File: src/rtl/ps2_scancode_rx_if.sv
// Key-event bus between the PS/2 receiver and the keyboard matrix stage.
// Carries the raw PS/2 lines and the receive enable into the receiver, and the
// decoded key event back out.
//   master : receiver side (takes raw lines and enable, drives the event outputs)
//   slave  : consumer side (drives raw lines and enable, observes the events)
interface ps2_scancode_rx_if;
  logic       enable_rcv;
  logic       ps2clk_ext;
  logic       ps2data_ext;
  logic       kb_interrupt;
  logic [7:0] scancode;
  logic       released;
  logic       extended;
  logic       frame_err;

  modport master (
    input  enable_rcv, ps2clk_ext, ps2data_ext,
    output kb_interrupt, scancode, released, extended, frame_err
  );

  modport slave (
    output enable_rcv, ps2clk_ext, ps2data_ext,
    input  kb_interrupt, scancode, released, extended, frame_err
  );
endinterface

File: src/rtl/ps2_scancode_rx.sv
// PS/2 keyboard receiver front-end. Synchronises and deglitches the raw PS/2
// clock/data lines, deserialises 11-bit device-to-host frames, checks parity and
// framing, folds E0/F0 prefixes into flags and emits one-cycle key events.
// Ports:
//   clk, rst : system clock, asynchronous active-high reset
//   bus      : ps2_scancode_rx_if.master (enable_rcv, ps2clk_ext, ps2data_ext in;
//              kb_interrupt, scancode, released, extended, frame_err out)
module ps2_scancode_rx #(
  parameter int unsigned FILTER_LEN     = 8,
  parameter int unsigned TIMEOUT_CYCLES = 12000
) (
  input logic               clk,
  input logic               rst,
  ps2_scancode_rx_if.master bus
);

  localparam int unsigned FltW = $clog2(FILTER_LEN);
  localparam int unsigned TmoW = $clog2(TIMEOUT_CYCLES);
  localparam logic [FltW-1:0] FltMax = FltW'(FILTER_LEN - 1);
  localparam logic [TmoW-1:0] TmoMax = TmoW'(TIMEOUT_CYCLES - 1);

  typedef enum logic [1:0] {StIdle, StData, StParity, StStop} state_e;

  // Index 0 = PS/2 clock, index 1 = PS/2 data.
  logic [1:0]      sync1_q, sync2_q, filt_q;
  logic [FltW-1:0] flt_cnt_q [2];
  logic            filt_clk_prev_q;
  logic            fall, din;

  state_e          state_q, state_d;
  logic [2:0]      bit_cnt_q, bit_cnt_d;
  logic [7:0]      shift_q, shift_d;
  logic            parity_q, parity_d;
  logic [TmoW-1:0] tmo_q, tmo_d;
  logic            pend_ext_q, pend_ext_d;
  logic            pend_rel_q, pend_rel_d;
  logic            kb_q, kb_d;
  logic            err_q, err_d;
  logic [7:0]      code_q, code_d;
  logic            rel_q, rel_d;
  logic            ext_q, ext_d;

  // Synchroniser and glitch filter: the filtered level follows only after
  // FILTER_LEN consecutive samples that disagree with it.
  always_ff @(posedge clk or posedge rst) begin
    if (rst) begin
      sync1_q         <= 2'b11;
      sync2_q         <= 2'b11;
      filt_q          <= 2'b11;
      filt_clk_prev_q <= 1'b1;
      for (int i = 0; i < 2; i++) flt_cnt_q[i] <= '0;
    end else begin
      sync1_q         <= {bus.ps2data_ext, bus.ps2clk_ext};
      sync2_q         <= sync1_q;
      filt_clk_prev_q <= filt_q[0];
      for (int i = 0; i < 2; i++) begin
        if (sync2_q[i] != filt_q[i]) begin
          if (flt_cnt_q[i] == FltMax) begin
            filt_q[i]    <= sync2_q[i];
            flt_cnt_q[i] <= '0;
          end else begin
            flt_cnt_q[i] <= flt_cnt_q[i] + FltW'(1);
          end
        end else begin
          flt_cnt_q[i] <= '0;
        end
      end
    end
  end

  assign fall = filt_clk_prev_q & ~filt_q[0];
  assign din  = filt_q[1];

  always_ff @(posedge clk or posedge rst) begin
    if (rst) begin
      state_q    <= StIdle;
      bit_cnt_q  <= '0;
      shift_q    <= '0;
      parity_q   <= 1'b0;
      tmo_q      <= '0;
      pend_ext_q <= 1'b0;
      pend_rel_q <= 1'b0;
      kb_q       <= 1'b0;
      err_q      <= 1'b0;
      code_q     <= '0;
      rel_q      <= 1'b0;
      ext_q      <= 1'b0;
    end else begin
      state_q    <= state_d;
      bit_cnt_q  <= bit_cnt_d;
      shift_q    <= shift_d;
      parity_q   <= parity_d;
      tmo_q      <= tmo_d;
      pend_ext_q <= pend_ext_d;
      pend_rel_q <= pend_rel_d;
      kb_q       <= kb_d;
      err_q      <= err_d;
      code_q     <= code_d;
      rel_q      <= rel_d;
      ext_q      <= ext_d;
    end
  end

  always_comb begin
    state_d    = state_q;
    bit_cnt_d  = bit_cnt_q;
    shift_d    = shift_q;
    parity_d   = parity_q;
    tmo_d      = '0;
    pend_ext_d = pend_ext_q;
    pend_rel_d = pend_rel_q;
    kb_d       = 1'b0;
    err_d      = 1'b0;
    code_d     = code_q;
    rel_d      = rel_q;
    ext_d      = ext_q;

    if (!bus.enable_rcv) begin
      state_d    = StIdle;
      pend_ext_d = 1'b0;
      pend_rel_d = 1'b0;
    end else begin
      if (state_q != StIdle && !fall) tmo_d = tmo_q + TmoW'(1);

      unique case (state_q)
        StIdle: begin
          if (fall && !din) begin
            bit_cnt_d = '0;
            state_d   = StData;
          end
        end
        StData: begin
          if (fall) begin
            shift_d   = {din, shift_q[7:1]};
            bit_cnt_d = bit_cnt_q + 3'd1;
            if (bit_cnt_q == 3'd7) state_d = StParity;
          end
        end
        StParity: begin
          if (fall) begin
            parity_d = din;
            state_d  = StStop;
          end
        end
        StStop: begin
          if (fall) begin
            state_d = StIdle;
            if (din && ^{shift_q, parity_q}) begin
              if (shift_q == 8'hE0) begin
                pend_ext_d = 1'b1;
              end else if (shift_q == 8'hF0) begin
                pend_rel_d = 1'b1;
              end else if (shift_q != 8'hE1) begin
                code_d     = shift_q;
                rel_d      = pend_rel_q;
                ext_d      = pend_ext_q;
                kb_d       = 1'b1;
                pend_ext_d = 1'b0;
                pend_rel_d = 1'b0;
              end
            end else begin
              err_d      = 1'b1;
              pend_ext_d = 1'b0;
              pend_rel_d = 1'b0;
            end
          end
        end
      endcase

      // A fall in the expiry cycle wins: the bit is taken and the counter clears.
      if (state_q != StIdle && !fall && tmo_q == TmoMax) begin
        state_d    = StIdle;
        tmo_d      = '0;
        err_d      = 1'b1;
        pend_ext_d = 1'b0;
        pend_rel_d = 1'b0;
      end
    end
  end

  assign bus.kb_interrupt = kb_q;
  assign bus.frame_err    = err_q;
  assign bus.scancode     = code_q;
  assign bus.released     = rel_q;
  assign bus.extended     = ext_q;

endmodule
File: src/flat_wrapper.sv
// flat-port wrapper written by rule: the top's interface ports become plain ports
module ps2_scancode_rx_flat 
#(
  parameter int unsigned FILTER_LEN     = 8,
  parameter int unsigned TIMEOUT_CYCLES = 12000
)
  (clk, rst, bus_enable_rcv, bus_ps2clk_ext, bus_ps2data_ext, bus_kb_interrupt, bus_scancode, bus_released, bus_extended, bus_frame_err);
  ps2_scancode_rx_if bus_i ();
  input logic clk;
  input logic rst;
  input wire logic [$bits(bus_i.enable_rcv)-1:0] bus_enable_rcv;
  input wire logic [$bits(bus_i.ps2clk_ext)-1:0] bus_ps2clk_ext;
  input wire logic [$bits(bus_i.ps2data_ext)-1:0] bus_ps2data_ext;
  output wire logic [$bits(bus_i.kb_interrupt)-1:0] bus_kb_interrupt;
  output wire logic [$bits(bus_i.scancode)-1:0] bus_scancode;
  output wire logic [$bits(bus_i.released)-1:0] bus_released;
  output wire logic [$bits(bus_i.extended)-1:0] bus_extended;
  output wire logic [$bits(bus_i.frame_err)-1:0] bus_frame_err;
  assign bus_i.enable_rcv = bus_enable_rcv;
  assign bus_i.ps2clk_ext = bus_ps2clk_ext;
  assign bus_i.ps2data_ext = bus_ps2data_ext;
  assign bus_kb_interrupt = bus_i.kb_interrupt;
  assign bus_scancode = bus_i.scancode;
  assign bus_released = bus_i.released;
  assign bus_extended = bus_i.extended;
  assign bus_frame_err = bus_i.frame_err;
  ps2_scancode_rx #(.FILTER_LEN(FILTER_LEN), .TIMEOUT_CYCLES(TIMEOUT_CYCLES)) u_core (.clk(clk), .rst(rst), .bus(bus_i));
endmodule
File: config.mk
export PLATFORM = asap7
export DESIGN_NAME = ps2_scancode_rx_flat
export DESIGN_NICKNAME = d
export VERILOG_FILES = /design/src/rtl/ps2_scancode_rx_if.sv /design/src/rtl/ps2_scancode_rx.sv /design/src/flat_wrapper.sv
export SDC_FILE = /design/constraint.sdc
export NUM_CORES = 1
export LEC_CHECK = 0
export ABC_AREA = 1
export BUFFER_PORTS_ARGS = -buffer_cell BUFx2_ASAP7_75t_R
export CORE_AREA = 1.2 1.2 9.6 9.8
export CORNER = TC
export CTS_CLUSTER_DIAMETER = 20
export DETAILED_ROUTE_END_ITERATION = 8
export DIE_AREA = 0 0 10.8 11
export PLACE_DENSITY = 0.8
export SYNTH_ARGS = -nofsm -noshare
export SYNTH_HDL_FRONTEND = slang
export SYNTH_SLANG_ARGS = --single-unit
File: constraint.sdc
# times in ps, capacitances in fF
create_clock -name clk -period 320 [get_ports clk]
set_input_delay 16 -clock clk [delete_from_list [all_inputs] [get_ports clk]]
set_output_delay 16 -clock clk [all_outputs]
set_load 5 [all_outputs]
File: asap7_excerpts/config.mk
# Excerpt of asap7/config.mk
# A value set with ?= is a default, which the design's own settings replace.
export DONT_USE_CELLS          = *x1p*_ASAP7* *xp*_ASAP7*
export DONT_USE_CELLS          += SDF* ICG*
export PLACE_DENSITY ?= 0.60
export MIN_ROUTING_LAYER       ?= M2
export MIN_CLK_ROUTING_LAYER   ?= M4
export MAX_ROUTING_LAYER       ?= M7
File: asap7_excerpts/tech.lef
# Excerpt of asap7/lef/asap7_tech_1x_201209.lef
LAYER M1
  TYPE ROUTING ;
  DIRECTION VERTICAL ;
  PITCH 0.036 ;
  WIDTH 0.018 ;
END M1
LAYER M2
  TYPE ROUTING ;
  DIRECTION HORIZONTAL ;
  WIDTH 0.018 ;
  PITCH 0.045 0.036 ;
END M2
LAYER M3
  TYPE ROUTING ;
  DIRECTION VERTICAL ;
  PITCH 0.036 ;
  WIDTH 0.018 ;
END M3
LAYER M4
  TYPE ROUTING ;
  DIRECTION HORIZONTAL ;
  PITCH 0.048 ;
  WIDTH 0.024 ;
END M4
LAYER M5
  TYPE ROUTING ;
  DIRECTION VERTICAL ;
  PITCH 0.048 ;
  WIDTH 0.024 ;
END M5
LAYER M6
  TYPE ROUTING ;
  DIRECTION HORIZONTAL ;
  PITCH 0.064 ;
  WIDTH 0.032 ;
END M6
LAYER M7
  TYPE ROUTING ;
  DIRECTION VERTICAL ;
  PITCH 0.064 ;
  WIDTH 0.032 ;
  TYPE ROUTING ;
  DIRECTION VERTICAL ;
END M7
# Excerpt of asap7/lef/asap7sc7p5t_28_R_1x_220121a.lef
SITE asap7sc7p5t
  CLASS CORE ;
  SIZE 0.054 BY 0.270 ;
END asap7sc7p5t
File: asap7_excerpts/setRC.tcl
# Excerpt of asap7/setRC.tcl
# Resistance in kohm and capacitance in fF, per um of wire. Final timing uses extracted values instead.
set_layer_rc -layer M2 -resistance 4.62311E-02 -capacitance 1.84542E-01
set_layer_rc -layer M3 -resistance 3.63251E-02 -capacitance 1.53955E-01
set_layer_rc -layer M4 -resistance 2.03083E-02 -capacitance 1.89434E-01
set_layer_rc -layer M5 -resistance 1.93005E-02 -capacitance 1.71593E-01
set_layer_rc -layer M6 -resistance 1.18619E-02 -capacitance 1.76146E-01
set_layer_rc -layer M7 -resistance 1.25311E-02 -capacitance 1.47030E-01
set_wire_rc -signal -resistance 3.23151E-02 -capacitance 1.73323E-01
set_wire_rc -clock -resistance 5.13971E-02 -capacitance 1.44549E-01
File: asap7_excerpts/cells.lib
/* Excerpt of the cell library that the flow read, with its values unchanged. It holds, for a
   selection of cell families, the type with the most total area after synthesis (run 1). It also
   covers part of the worst setup path after layout (run 1). Some of that path's arcs have their
   delay table, with only the index points near the path's slews and loads. Of an arc's conditions,
   only those that set its delay on the path are kept. The other tables are samples, cut to their
   first index points. Units and nominal conditions, the same in each file, are given once. Other
   cells, attributes and tables are omitted. */
/* asap7/lib/NLDM/asap7sc7p5t_AO_RVT_TT_nldm_211120.lib.gz */
library (asap7sc7p5t_AO_RVT_TT_nldm_211120) {
  delay_model : table_lookup;
  capacitive_load_unit (1,ff);
  leakage_power_unit : "1pW";
  time_unit : "1ps";
  voltage_unit : "1V";
  input_threshold_pct_fall : 50;
  input_threshold_pct_rise : 50;
  nom_temperature : 25;
  nom_voltage : 0.7;
  output_threshold_pct_fall : 50;
  output_threshold_pct_rise : 50;
  slew_lower_threshold_pct_fall : 10;
  slew_lower_threshold_pct_rise : 10;
  slew_upper_threshold_pct_fall : 90;
  slew_upper_threshold_pct_rise : 90;
  operating_conditions (PVT_0P7V_25C) {
    process : 1;
    temperature : 25;
    voltage : 0.7;
  }
  lu_table_template (delay_template_7x7_x1) {
    variable_1 : input_net_transition;
    variable_2 : total_output_net_capacitance;
  }
  cell (AOI21x1_ASAP7_75t_R) {
    area : 0.11664;
    pin (Y) {
      direction : output;
      function : "(!A1 * !B) + (!A2 * !B)";
      timing () {
        related_pin : "A2";
        timing_sense : negative_unate;
        timing_type : combinational;
        cell_rise (delay_template_7x7_x1) {
          index_1 ("10, 20");
          index_2 ("2.88, 5.76");
          values ( \
            "20.0967, 31.2791", \
            "22.8172, 33.9947" \
          );
        }
      }
    }
    pin (A1) {
      direction : input;
      capacitance : 1.11252;
      rise_capacitance : 1.09883;
      fall_capacitance : 1.11252;
    }
    pin (A2) {
      direction : input;
      capacitance : 0.963289;
      rise_capacitance : 0.963289;
      fall_capacitance : 0.962465;
    }
    pin (B) {
      direction : input;
      capacitance : 1.13437;
      rise_capacitance : 1.13437;
      fall_capacitance : 1.1324;
    }
  }
}
/* asap7/lib/NLDM/asap7sc7p5t_INVBUF_RVT_TT_nldm_220122.lib.gz */
library (asap7sc7p5t_INVBUF_RVT_TT_nldm_211120) {
  cell (INVx1_ASAP7_75t_R) {
    area : 0.04374;
    leakage_power () {
      value : 51.1588;
    }
    pin (Y) {
      direction : output;
      function : "!A";
    }
    pin (A) {
      direction : input;
      capacitance : 0.619928;
      rise_capacitance : 0.619928;
      fall_capacitance : 0.619647;
    }
  }
}
/* asap7/lib/NLDM/asap7sc7p5t_OA_RVT_TT_nldm_211120.lib.gz */
library (asap7sc7p5t_OA_RVT_TT_nldm_211120) {
  cell (OAI21x1_ASAP7_75t_R) {
    area : 0.11664;
    leakage_power () {
      value : 140.085;
    }
    pin (Y) {
      direction : output;
      function : "(!A1 * !A2) + (!B)";
    }
    pin (A1) {
      direction : input;
      capacitance : 1.1124;
      rise_capacitance : 1.1124;
      fall_capacitance : 1.09705;
    }
    pin (A2) {
      direction : input;
      capacitance : 0.952497;
      rise_capacitance : 0.952497;
      fall_capacitance : 0.952422;
    }
    pin (B) {
      direction : input;
      capacitance : 1.25069;
      rise_capacitance : 1.24855;
      fall_capacitance : 1.25069;
    }
  }
}
/* asap7/lib/NLDM/asap7sc7p5t_SEQ_RVT_TT_nldm_220123.lib */
library (asap7sc7p5t_SEQ_RVT_TT_nldm_220123) {
  lu_table_template (delay_template_7x7) {
    variable_1 : input_net_transition;
    variable_2 : total_output_net_capacitance;
  }
  power_lut_template (passive_power_template_7x1) {
    variable_1 : input_transition_time;
  }
  cell (DFFASRHQNx1_ASAP7_75t_R) {
    area : 0.37908;
    leakage_power () {
      value : 288.555;
    }
    pin (QN) {
      direction : output;
      function : "IQN";
      timing () {
        related_pin : "CLK";
        timing_sense : non_unate;
        timing_type : rising_edge;
        cell_fall (delay_template_7x7) {
          index_1 ("20, 40, 80, 160");
          index_2 ("2.88, 5.76, 11.52");
          values ( \
            "72.3062, 85.7377, 107.359", \
            "77.9739, 91.4094, 113.046", \
            "86.1947, 99.6339, 121.274", \
            "97.4044, 110.844, 132.466" \
          );
        }
      }
    }
    pin (CLK) {
      direction : input;
      capacitance : 0.462899;
      rise_capacitance : 0.462899;
      fall_capacitance : 0.461096;
      internal_power () {
        when : "(!D * !RESETN * !SETN * !QN)";
        rise_power (passive_power_template_7x1) {
          index_1 ("5, 10, 20");
          values ( \
            "0.267014, 0.264108, 0.259228" \
          );
        }
      }
    }
    pin (D) {
      direction : input;
      capacitance : 0.561679;
      rise_capacitance : 0.561679;
      fall_capacitance : 0.558755;
    }
    pin (RESETN) {
      direction : input;
      capacitance : 0.73979;
      rise_capacitance : 0.73979;
      fall_capacitance : 0.737324;
    }
    pin (SETN) {
      direction : input;
      capacitance : 1.07945;
      rise_capacitance : 1.07724;
      fall_capacitance : 1.07945;
    }
    ff (IQN,IQNN) {
      clear : "!SETN";
      clocked_on : "CLK";
      next_state : "!D";
      preset : "!RESETN";
    }
  }
}
/* asap7/lib/NLDM/asap7sc7p5t_SIMPLE_RVT_TT_nldm_211120.lib.gz */
library (asap7sc7p5t_SIMPLE_RVT_TT_nldm_211120) {
  lu_table_template (delay_template_7x7_x1) {
    variable_1 : input_net_transition;
    variable_2 : total_output_net_capacitance;
  }
  power_lut_template (power_template_7x7_x1) {
    variable_1 : input_transition_time;
    variable_2 : total_output_net_capacitance;
  }
  cell (NAND2x1_ASAP7_75t_R) {
    area : 0.08748;
    leakage_power () {
      value : 91.2355;
    }
    pin (Y) {
      direction : output;
      function : "(!A) + (!B)";
      internal_power () {
        related_pin : "B";
        rise_power (power_template_7x7_x1) {
          index_1 ("5, 10, 20");
          index_2 ("0.72, 1.44");
          values ( \
            "0.193895, 0.201608", \
            "0.186267, 0.19231", \
            "0.178721, 0.183319" \
          );
        }
      }
    }
    pin (A) {
      direction : input;
      capacitance : 0.990183;
      rise_capacitance : 0.990183;
      fall_capacitance : 0.953971;
    }
    pin (B) {
      direction : input;
      capacitance : 0.990331;
      rise_capacitance : 0.988843;
      fall_capacitance : 0.990331;
    }
  }
  cell (NAND2x2_ASAP7_75t_R) {
    area : 0.1458;
    pin (Y) {
      direction : output;
      function : "(!A) + (!B)";
      timing () {
        related_pin : "B";
        timing_sense : negative_unate;
        timing_type : combinational;
        cell_fall (delay_template_7x7_x1) {
          index_1 ("20, 40, 80");
          index_2 ("1.44, 2.88, 5.76");
          values ( \
            "10.3667, 13.2746, 17.8812", \
            "13.0418, 17.0663, 23.338", \
            "16.1875, 21.5632, 30.1308" \
          );
        }
      }
    }
    pin (A) {
      direction : input;
      capacitance : 1.92205;
      rise_capacitance : 1.92205;
      fall_capacitance : 1.84754;
    }
    pin (B) {
      direction : input;
      capacitance : 2.03952;
      rise_capacitance : 2.03814;
      fall_capacitance : 2.03952;
    }
  }
  cell (NOR2x1_ASAP7_75t_R) {
    area : 0.08748;
    leakage_power () {
      value : 82.0628;
    }
    pin (Y) {
      direction : output;
      function : "(!A * !B)";
    }
    pin (A) {
      direction : input;
      capacitance : 1.00136;
      rise_capacitance : 0.963743;
      fall_capacitance : 1.00136;
    }
    pin (B) {
      direction : input;
      capacitance : 1.01718;
      rise_capacitance : 1.01718;
      fall_capacitance : 1.01471;
    }
  }
  cell (XOR2x1_ASAP7_75t_R) {
    area : 0.17496;
    pin (Y) {
      direction : output;
      function : "(A * !B) + (!A * B)";
      timing () {
        related_pin : "B";
        timing_sense : positive_unate;
        timing_type : combinational;
        when : "!A";
        cell_fall (delay_template_7x7_x1) {
          index_1 ("10, 20, 40");
          index_2 ("1.44, 2.88");
          values ( \
            "25.4951, 28.8014", \
            "28.7041, 32.0501", \
            "34.7046, 37.9781" \
          );
        }
      }
    }
    pin (A) {
      direction : input;
      capacitance : 1.519;
      rise_capacitance : 1.519;
      fall_capacitance : 1.50278;
    }
    pin (B) {
      direction : input;
      capacitance : 1.52258;
      rise_capacitance : 1.52258;
      fall_capacitance : 1.4808;
    }
  }
}
## Use of the excerpt's cells after synthesis (run 1)

Instances and area:

| cell | number | area (um^2) |
|---|---|---|
| DFFASRHQNx1 | 55 | 20.849 |
| NAND2x1 | 38 | 3.324 |
| NOR2x1 | 36 | 3.149 |
| INVx1 | 56 | 2.449 |
| OAI21x1 | 15 | 1.750 |
| AOI21x1 | 5 | 0.583 |
| XOR2x1 | 3 | 0.525 |
| NAND2x2 | 3 | 0.437 |
| other types (22) | 82 | 8.471 |
| total | 293 | 41.538 |

## Worst setup path after layout (run 1), arc by arc

Extracted parasitics: loads include the wires, and delays are computed at the effective capacitance, not at the whole load.

- Path kind: register to register
- Clock arrival at the launching flip-flop: 57.0 ps

Arcs:

| cell | pins | edge in and out | wire delay to the input (ps) | input transition (ps) | output load (fF) | arc delay (ps) | output arrival (ps) |
|---|---|---|---|---|---|---|---|
| DFFASRHQNx1 | CLK -> QN | rise -> fall | 0.0 | 45.9 | 3.62 | 82.5 | 139.5 |
| XOR2x1 | A -> Y | fall -> fall | 0.2 | 44.1 | 1.55 | 34.2 | 173.9 |
| XOR2x1 | B -> Y | fall -> fall | 0.1 | 22.3 | 2.02 | 30.7 | 204.7 |
| XOR2x2 | A -> Y | fall -> fall | 0.2 | 21.5 | 1.19 | 30.6 | 235.4 |
| AOI21x1 | A2 -> Y | fall -> rise | 0.1 | 11.0 | 3.48 | 22.6 | 258.2 |
| NAND2x2 | B -> Y | rise -> fall | 0.2 | 43.9 | 3.76 | 19.4 | 277.8 |
| NOR2x2 | B -> Y | fall -> rise | 0.3 | 23.5 | 1.25 | 12.5 | 290.6 |
| BUFx6f | A -> Y | rise -> rise | 0.1 | 14.2 | 22.05 | 29.0 | 319.7 |
| NAND2x1 | B -> Y | rise -> fall | 6.9 | 45.0 | 1.34 | 16.8 | 343.4 |
| OAI21x1 | B -> Y | fall -> rise | 0.1 | 19.7 | 0.73 | 10.0 | 353.5 |

- Arrival time: 353.6 ps
- Data required time: 362.9 ps
- Path slack: 9.3 ps

==> metrics.txt, run 1 <==
Crit. End Element=flop; Vias/cell=5.49; Layout Utilization=71.1%; Worst-Skew Late Latency=58 ps; DRC=0; Final ANT Viol Nets=0; Worst-path clk slew=roughly 46 ps; CTS sink count=55; Final nets=396; Core ar.=69.6 um^2; Power Internal=326 uW; status=complete, no violations; switching pwr=206 uW; Initial DRC Count=25; CTS tree=done; IO buf count=16; Root Driver=BUFx2; XOR/XNOR Fraction of Synth Area=about 4.4%; Via Count=2491; first-pass GRT wire length=990 um; RSZ-0062 raised after global routing=false; worst endpoint required time=363 ps; CTS Buf Count=5; compound-gate portion of the synthesized area=13.2%; Total Power=between 500 and 600 uW; Antenna Cells=0; die height=roughly 11 um; num rows=31; Gate Count Post-Synth=293; Worst Setup EP=u_core.bus.scancode[6]; fmax=roughly 3200 MHz; R2R Path End=u_core.bus.scancode[6]; clock tree buffer depth=2; final wirelength=563 um; Clk network pwr share=19.1%; HPWL after DPL=approximately 440 um; pre-CTS WS=10.7 ps; worst r2r src=u_core.shift_q[6]; Die ar.=119 um^2; Initial Util=around three fifths; Worst-Margin Slew=137 ps; worst hold path class=input port to flop; largest family of logic cells by synthesized area=simple AND/OR/NAND/NOR gates; share of post-route cells with drive strength above 1=22.4%; nature of the critical path startpoint=flop; sw frac=38.7%; die width=10.8 um; R2R setup slack=9 ps; Max Slew Vio Count=0; Seq cells post-synth=55; skew final=5.47 ps; synthesized cell area=roughly 42 um^2; Area Overhead vs Synth=19.1%; vias in the first global route=2414; combinational share of power=40.1%; Power Dens Cells=10700 mW/mm^2; Period Utilization, post-route=a little over nine tenths; worst r2r path cells=9; CP max FO=21; post-synthesis adder-cell area fraction=0%; min Tclk post-route=311 ps; grt ovf=0; gr usage total=6.21%; leakage=0.0351 uW; Critical Path Start=u_core.shift_q[6]; Final setup viols=0; Final Cell Area=49.5 um^2; final worst slack=9.29 ps; Seq pwr share=40.7%; VDD IR max=0.00350 V; routed len/inst=roughly 1.2 um; # IOs=17; mean post-synth cell area=roughly 0.14 um^2; fill count=357; largest net degree at the start of global routing=29; yosys warns=1; final RePlAce weighted congestion=0.506; H-tree levels=2; Hold Vio Cnt, Final=0; Max-Cap Viols=0; post-synthesis simple-gate area fraction=24.6%; distinct cell type count after synthesis=30; Initial DRT Pass Iterations=2; Slew headroom=57.3%; setup TNS=0 ps; sequential-to-total area share from yosys stat=50.2%; critical path type=flop to flop; Placed Area=~47 um^2; Critical Path AT=354 ps
## Yosys cell counts
library cell | number | area share (%)
INVx1 | 56 | 5.9
DFFASRHQNx1 | 55 | 50
NAND2x1 | 38 | 8.0
NOR2x1 | 36 | 7.6
AO21x1 | 18 | 3.8
AND3x1 | 17 | 3.6
OAI21x1 | 15 | 4.2
AND2x2 | 8 | 1.7
OA21x2 | 7 | 1.7
XOR2x2 | 6 | 2.3
AOI21x1 | 5 | 1.4
OR3x1 | 4 | 0.84
NAND2x2 | 3 | 1.1
NOR2x2 | 3 | 1.1
XOR2x1 | 3 | 1.3
AOI22x1 | 2 | 0.70
BUFx2 | 2 | 0.35
INVx2 | 2 | 0.28
XNOR2x2 | 2 | 0.77
AOI211x1 | 1 | 0.42
BUFx3 | 1 | 0.21
BUFx4f | 1 | 0.28
BUFx6f | 1 | 0.35
INVx3 | 1 | 0.18
NAND3x1 | 1 | 0.39
NOR3x1 | 1 | 0.39
OA211x2 | 1 | 0.28
OA22x2 | 1 | 0.35
OAI22x1 | 1 | 0.35
TIEHIx1 | 1 | 0.11
## repair_timing
action	4_1_cts	5_1_grt
setup endpoints to repair	0	8
hold endpoints to repair	30	0
hold buffers	12	0
setup buffers	0	7
gates resized for setup	0	3
## per-layer routing
layer  GRT usage (%)  up-vias  part of all wire [%]  wire length (um)
M2              13.9     1369                    39               217
M4              1.64       15                   5.5                31
M3              13.4       79                    54               303
M7                 0        -                     0                 0
M6                 0        0                     0                 0
M5              1.25        0                   1.8                10
M1                 -     1028                     -                 -
## registers in the layout (all words and copies together) (netlist names), 2 cells and up
name / flops
u_core.bus.scancode: 8
u_core.tmo_q: 14
u_core.bit_cnt_q: 3
u_core.flt_cnt_q: 6
u_core.shift_q: 8
u_core.sync1_q: 2
u_core.filt_q: 2
u_core.sync2_q: 2
u_core.state_q: 2
## through the flow
stage	hold WS [ps]	cells
after floorplan	5.62	347
after global placement	21.5	427
after detailed placement	21.6	427
after CTS	3.77	447
after global routing	5.33	454
final	9.23	454
## cells by family (layout without fill, tap and decap cells)
group	after synthesis	count (layout)
XOR/XNOR	11	11
buffers and inverters	64	109
flip-flops	55	55
AND/OR/NAND/NOR	111	111
other	1	55
AO/OA/AOI/OAI	51	51
## worst max-delay path, cell delays in order (launching register included)
cell	delay [ps]
DFFASRHQNx1	83
XOR2x1	34
XOR2x1	31
XOR2x2	31
AOI21x1	23
NAND2x2	19
NOR2x2	13
BUFx6f	29
NAND2x1	17
OAI21x1	10
## layout by cell type (no fill, tap or decap), types with 2 or more instances in the layout
cell type	count
DFFASRHQNx1	55
TIEHIx1	55
INVx1	53
NAND2x1	37
NOR2x1	36
BUFx2	33
AO21x1	18
AND3x1	17
OAI21x1	15
BUFx3	13
AND2x2	8
OA21x2	7
XOR2x2	6
AOI21x1	5
INVx2	5
OR3x1	4
NAND2x2	4
NOR2x2	3
XOR2x1	3
INVx3	2
AOI22x1	2
XNOR2x2	2
## area by class of cell
type	count	area [um^2]	share of cell area, %
Tie cell	55	2.41	4.86
Clock buffer	7	0.744	1.50
Multi-Input combinational cell	173	17.6	35.5
Inverter	59	2.68	5.42
Timing Repair Buffer	42	3.32	6.72
Tap cell	62	1.81	3.66
Clock inverter	1	0.0729	0.147
Sequential cell	55	20.8	42.2
## worst min path at each step
| stage | to | cells past startpoint | start | slack (ps) |
|---|---|---|---|---|
| after floorplan | u_core.sync1_q[0] | 0 | bus_ps2clk_ext | 6 |
| final | u_core.bus.frame_err | 4 | bus_enable_rcv | 9 |
| after global routing | u_core.bus.frame_err | 4 | bus_enable_rcv | 5 |
| after global placement | u_core.sync1_q[0] | 1 | bus_ps2clk_ext | 22 |
| after detailed placement | u_core.sync1_q[0] | 1 | bus_ps2clk_ext | 22 |
| after CTS | u_core.state_q[0] | 4 | bus_enable_rcv | 4 |
## power by group through the flow
stage	logic [uW]	clock network (uW)	registers [uW]
6_report	213	102	216
5_1_grt	226	108	218
4_1_cts	206	104	217
3_5_place_dp	203	0	223
3_3_place_gp	200	0	223
2_1_floorplan	184	0	222
No activity file was read; power rests on OpenSTA's default activity.
==> run 2: changes to the inputs <==
--- a/config.mk
+++ b/config.mk
@@ -12,7 +12,7 @@
 export CTS_CLUSTER_DIAMETER = 20
 export DETAILED_ROUTE_END_ITERATION = 8
 export DIE_AREA = 0 0 10.8 11
-export PLACE_DENSITY = 0.8
+export PLACE_DENSITY = 0.92
 export SYNTH_ARGS = -nofsm -noshare
 export SYNTH_HDL_FRONTEND = slang
 export SYNTH_SLANG_ARGS = --single-unit
==> run 2 against run 1 <==
  * Register-to-register slack worse by 3 ps
  * Design area hardly changed
  * Clock power barely moved
  * Critical endpoint is now u_core.bus.released
  * Largest cell class unchanged
==> metrics.txt, run 2 (synthesis gave the netlist of run 1 again) <==
IO buf count=16 (unchanged); CTS tree=done; Most flops, register=u_core.tmo_q; Final Cell Area=49.4 um^2 (about the same); Max Slew Vio Count=0 (unchanged); # placed instances=430 (+0.70%); Antenna Cells=0 (unchanged); leakage=0.0353 uW (+0.69%); Die ar.=119 um^2 (unchanged); Core ar.=69.6 um^2 (unchanged); Crit. End Element=flop; min Tclk post-route=314 ps (+3.33 ps); vias in the first global route=2460 (+1.9%); Final ANT Viol Nets=0 (unchanged); Final nets=394 (-0.51%); Vias/cell=5.66 (+3.1%); fill count=345 (-3.4%); CP peak stage delay=84 ps (+2 ps); Via Count=2558 (+2.7%); CTS Buf Count=5 (unchanged); Initial Util=59.7% (unchanged); # IOs=17 (unchanged); CP max FO=9 (-57%); Initial DRT Pass Iterations=4 (+2); Period Utilization, post-route=98.1% (+1.0 points); Root Driver=BUFx2; CP Cell Sequence=XOR2x1 -> XOR2x1 -> XOR2x2 -> AOI21x1 -> NAND2x2 -> NOR2x2 -> BUFx6f -> NAND2x1 -> OAI21x1; Layout Utilization=71.0% (about the same); Slew headroom=45.5% (-12 points); Power Dens Cells=10800 mW/mm^2 (+0.22%); worst hold slack=1.38 ps (-7.86 ps); Final setup viols=0 (unchanged); RSZ-0062 raised after global routing=true; DRC=0 (unchanged); Worst-path clk slew=47 ps (about the same); share of post-route cells with drive strength above 1=22.1% (-0.40 points); Placed Area=47.4 um^2 (+0.81%); setup TNS=0 ps (unchanged); multi-input logic area=17.6 um^2 (unchanged); Worst-Margin Slew=174 ps (+37.6 ps); Initial DRC Count=62 (+150%); final RePlAce weighted congestion=0.522 (+3.0%); most frequent cells in the layout=DFFASRHQNx1, TIEHIx1, INVx1, NAND2x1, NOR2x1; Max-Cap Viols=0 (unchanged); H-tree levels=2 (unchanged); status=complete, no violations; skew final=6.34 ps (+0.872 ps); final wirelength=613 um (+8.9%); die width=10.8 um (unchanged); fmax=3180 MHz (-1.1%); Worst-Skew Late Latency=59 ps (about the same); nature of the critical path startpoint=flop; Crit path top cell by count=XOR2x1; routed len/inst=1.36 um (+9.4%); critical path type=flop to flop; gr usage total=6.77% (+0.56 points); Slowest cell on crit path=DFFASRHQNx1; Hold Vio Cnt, Final=0 (unchanged); CTS sink count=55 (unchanged); die height=11 um (unchanged); register area=20.8 um^2 (unchanged); worst endpoint required time=359 ps (-4 ps); Area Overhead vs Synth=19.0% (about the same); num rows=31 (unchanged); Critical Path AT=353 ps (about the same); worst hold path class=input port to asynchronous set/reset pin; clock tree buffer depth=2 (unchanged); VDD IR max=0.00374 V (+6.8%); max reg flops=14 (unchanged); Finished Layout Cells=452 (-0.44%); grt ovf=0 (unchanged); HPWL after DPL=474 um (+8.3%); first-pass GRT wire length=1080 um (+8.6%); largest net degree at the start of global routing=36 (+24%)
run 2: cell types whose count changed in the layout (fill, tap and decap cells not counted):
cell | before | now
BUFx3 | 13 | 10
BUFx6f | 1 | 3
BUFx2 | 33 | 32
run 2: what timing repair did:
item	4_1_cts	5_1_grt
resized for setup	0	3
setup buffers	0	3
endpoints found under the setup margin	0	8
hold buffers	11	0
endpoints found under the hold margin	31	0
run 2: worst paths after layout:
path                                          end  slack [ps]  cells past startpoint         startpoint
max                           u_core.bus.released           6                      9  u_core.shift_q[6]
min                              u_core.tmo_q[13]           1                      3                rst
max reg2reg                   u_core.bus.released           6                      9  u_core.shift_q[6]
min reg2reg                     u_core.sync2_q[0]          44                      1  u_core.sync1_q[0]
max in group asynchronous  u_core.bus.scancode[1]         227                      4                rst
min in group clk             u_core.bus.frame_err           9                      4     bus_enable_rcv
run 2: layout make-up:
class                           count  area share, %
Sequential cell                    55           42.2
Multi-Input combinational cell    173           35.6
Timing Repair Buffer               40           6.64
Inverter                           59           5.43
Tie cell                           55           4.87
Tap cell                           62           3.66
Clock buffer                        7           1.50
Clock inverter                      1          0.148
run 2: through the flow:
step	total power, uW	setup slack, ps
floorplan	406	22.1
global placement	427	17.4
detailed placement	432	11.1
CTS	533	6.34
global route	552	-0.478
finish	532	5.96
run 2: per-layer routing:
metal | vias up | track usage [%] | wire length, um
M2 | 1414 | 14.9 | 222
M1 | 1026 | - | -
M4 | 16 | 1.78 | 37
M5 | 0 | 1.60 | 13
M3 | 102 | 14.6 | 340
M7 | - | 0 | 0
M6 | 0 | 0 | 0
run 2: power by group:
part	switching [uW]	internal [uW]
Clock	62.0	40.9
Combinational	121	91.9
Sequential	25.8	191
Total	208	324
run 2: worst max-delay path, delay by kind of cell (launching register included):
kind / cells / cell delay (ps)
buf+inv: 1 / 26
compound gates: 2 / 32
flops: 1 / 84
simple gates: 3 / 53
xor+xnor: 3 / 96
==> run 3: changes to the inputs <==
--- a/config.mk
+++ b/config.mk
@@ -6,13 +6,14 @@
 export NUM_CORES = 1
 export LEC_CHECK = 0
 export ABC_AREA = 1
-export BUFFER_PORTS_ARGS = -buffer_cell BUFx2_ASAP7_75t_R
-export CORE_AREA = 1.2 1.2 9.6 9.8
+export CORE_AREA = 1.2 1.2 9.5 9.7
 export CORNER = TC
 export CTS_CLUSTER_DIAMETER = 20
 export DETAILED_ROUTE_END_ITERATION = 8
-export DIE_AREA = 0 0 10.8 11
-export PLACE_DENSITY = 0.92
+export DIE_AREA = 0 0 10.7 10.9
+export DONT_BUFFER_PORTS = 1
+export PLACE_DENSITY = 0.91
+export SKIP_CTS_REPAIR_TIMING = 1
 export SYNTH_ARGS = -nofsm -noshare
 export SYNTH_HDL_FRONTEND = slang
 export SYNTH_SLANG_ARGS = --single-unit
==> run 3 against run 2 <==
  * Largest cell class unchanged
  * Cell count decreased by 1.8%
  * Combinational power grew 3%
  * First-iteration DRC count decreased by 6.5%
  * Design area shrank 1.3%
  * Register-to-register slack gained 6 ps
  * Via count up 2.0%
  * Sequential share of layout area up 0.54 points
  * Maximum frequency grew 1.9%
  * Die area is 1.8% lower
  * Critical path depth shrank 1
  * Sequential power hardly changed
==> metrics.txt, run 3 (synthesis gave the netlist of run 1 again) <==
skew final=7.24 ps (+0.905 ps); Hold Startpoint=bus_enable_rcv; Max-Cap Viols=0 (unchanged); Initial DRT Pass Iterations=4 (unchanged); CTS Buf Count=5 (unchanged); grt ovf=0 (unchanged); Slew headroom=66.0% (+20 points); Crit. End Element=flop; max reg flops=14 (unchanged); CTS sink count=55 (unchanged); Final setup viols=0 (unchanged); Critical Path Start=u_core.shift_q[6]; worst endpoint required time=361 ps (+2 ps); M4 Track Usage GR=1.90% (+0.13 points); Slowest cell on crit path=DFFASRHQNx1; Power Dens Cells=10900 mW/mm^2 (+1.1%); Worst-path clk slew=51 ps (+4 ps); Clk network pwr share=18.0% (-1.3 points); worst hold path class=input port to flop; Initial DRC Count=58 (-6.5%); Initial Util=62.5% (+2.8 points); combinational share of power=41.4% (+1.5 points); Hold Vio Cnt, Final=0 (unchanged); DRC=0 (unchanged); HPWL after DPL=468 um (-1.3%); leakage=0.0341 uW (-3.4%); nature of the critical path startpoint=flop; share of post-route cells with drive strength above 1=20.3% (-1.7 points); Period Utilization, post-route=96.3% (-1.8 points); Root Driver=BUFx2; M2 usage=15.2% (+0.23 points); VDD IR max=0.00317 V (-15%); Critical Path AT=349 ps (-4 ps); CTS tree=done; status=complete, no violations; # placed instances=411 (-4.4%); Worst-Margin Slew=109 ps (-65.5 ps); CP peak stage delay=82 ps (-3 ps); CP Cell Sequence=XOR2x1 -> XOR2x1 -> XOR2x2 -> NAND2x2 -> NAND2x2 -> NOR2x2 -> BUFx3 -> OAI21x1; Via Count=2609 (+2.0%); Worst-Skew Late Latency=60 ps (about the same); worst r2r src=u_core.shift_q[6]; grt peak-use layer=M2; CP bufs+invs=1 (unchanged); most frequent cells in the layout=INVx1, DFFASRHQNx1, TIEHIx1, NAND2x1, NOR2x1; Final ANT Viol Nets=0 (unchanged); min Tclk post-route=308 ps (-5.75 ps); switching pwr=214 uW (+2.6%); final wirelength=620 um (+1.1%); Total Power=531 uW (-0.18%); Most flops, register=u_core.tmo_q; Antenna Cells=0 (unchanged); fmax=3240 MHz (+1.9%); largest net degree at the start of global routing=33 (-8.3%); Seq pwr share=40.6% (about the same); die width=10.7 um (-0.93%); IO buf count=0 (-16); critical path type=flop to flop; first-pass GRT wire length=1040 um (-3.3%); vias in the first global route=2369 (-3.7%); H-tree levels=2 (unchanged); CP delay by family, top=XOR/XNOR gates; clock tree buffer depth=2 (unchanged); Vias/cell=5.88 (+3.8%); gr usage total=6.72% (-0.051 points); Area Overhead vs Synth=17.4%; fill count=321 (-7.0%); Core ar.=66.5 um^2 (-4.5%); Power Internal=317 uW (-2.0%); Layout Utilization=73.4% (+2.4 points); die height=10.9 um (-0.91%); CP max FO=6 (-3); Finished Layout Cells=444 (-1.8%); Max Slew Vio Count=0 (unchanged); M3 global-route usage=13.8% (-0.82 points); sw frac=40.3% (+1.1 points); num rows=30 (-3.2%); routed len/inst=1.40 um (+3.0%); # IOs=17 (unchanged); Die ar.=117 um^2 (-1.8%); Final nets=388 (-1.5%); final RePlAce weighted congestion=0.522 (+0.15%)
run 3: cell count changes in the layout (fill, tap and decap cells not counted):
cell and delta:
BUFx2 -9, BUFx6f -1, INVx3 -1, BUFx3 +4
INVx1 +2, BUFx10 -1, INVx2 -2, INVx4 +1
INVx5 +1
run 3: final timing paths:
check	to	slack (ps)	cells after the start
worst max-delay path	u_core.bus.extended	12	8
worst min-delay path	u_core.bus.frame_err	6	4
worst max register to register	u_core.bus.extended	12	8
worst min register to register	u_core.sync2_q[0]	45	1
max in group asynchronous	u_core.bus.scancode[4]	260	5
min in group asynchronous	u_core.tmo_q[5]	13	5
run 3: metrics by stage:
stage	hold WS, ps	area [um^2]	TNS (ps)	worst slack (ps)
final	5.82	48.8	0	11.7
after global routing	2.61	48.8	-1.05	-1.05
after CTS	-73.3	46.8	0	6.68
after detailed placement	5.67	46.1	0	11.3
after global placement	5.67	46.1	0	16.5
after floorplan	5.62	43.9	0	22.1
run 3: layer usage:
metal | share of wire [%] | wire length [um]
M7 | 0 | 0
M6 | 0 | 0
M5 | 1.9 | 12
M4 | 9.7 | 60
M3 | 53 | 328
M2 | 35 | 219
run 3: power by group through the flow:
stage / clock [uW] / sequential, uW / combinational [uW]
6_report: 95.6 / 216 / 220
5_1_grt: 103 / 218 / 232
2_1_floorplan: 0 / 222 / 184
3_5_place_dp: 0 / 223 / 205
3_3_place_gp: 0 / 222 / 202
4_1_cts: 97.4 / 217 / 206
run 3: area by class of cell:
| cell class | instances | area [um^2] | share of cell area, % |
|---|---|---|---|
| Multi-Input combinational cell | 173 | 17.6 | 36.0 |
| Clock inverter | 2 | 0.190 | 0.389 |
| Clock buffer | 6 | 0.539 | 1.11 |
| Tap cell | 60 | 1.75 | 3.59 |
| Sequential cell | 55 | 20.8 | 42.7 |
| Inverter | 59 | 2.65 | 5.44 |
| Timing Repair Buffer | 34 | 2.83 | 5.80 |
| Tie cell | 55 | 2.41 | 4.93 |
run 3: tightest hold or removal path: cells and delay by family:
family	cells	cell delay (ps)
buffers and inverters	3	55
AOI/OAI and AO/OA	1	19
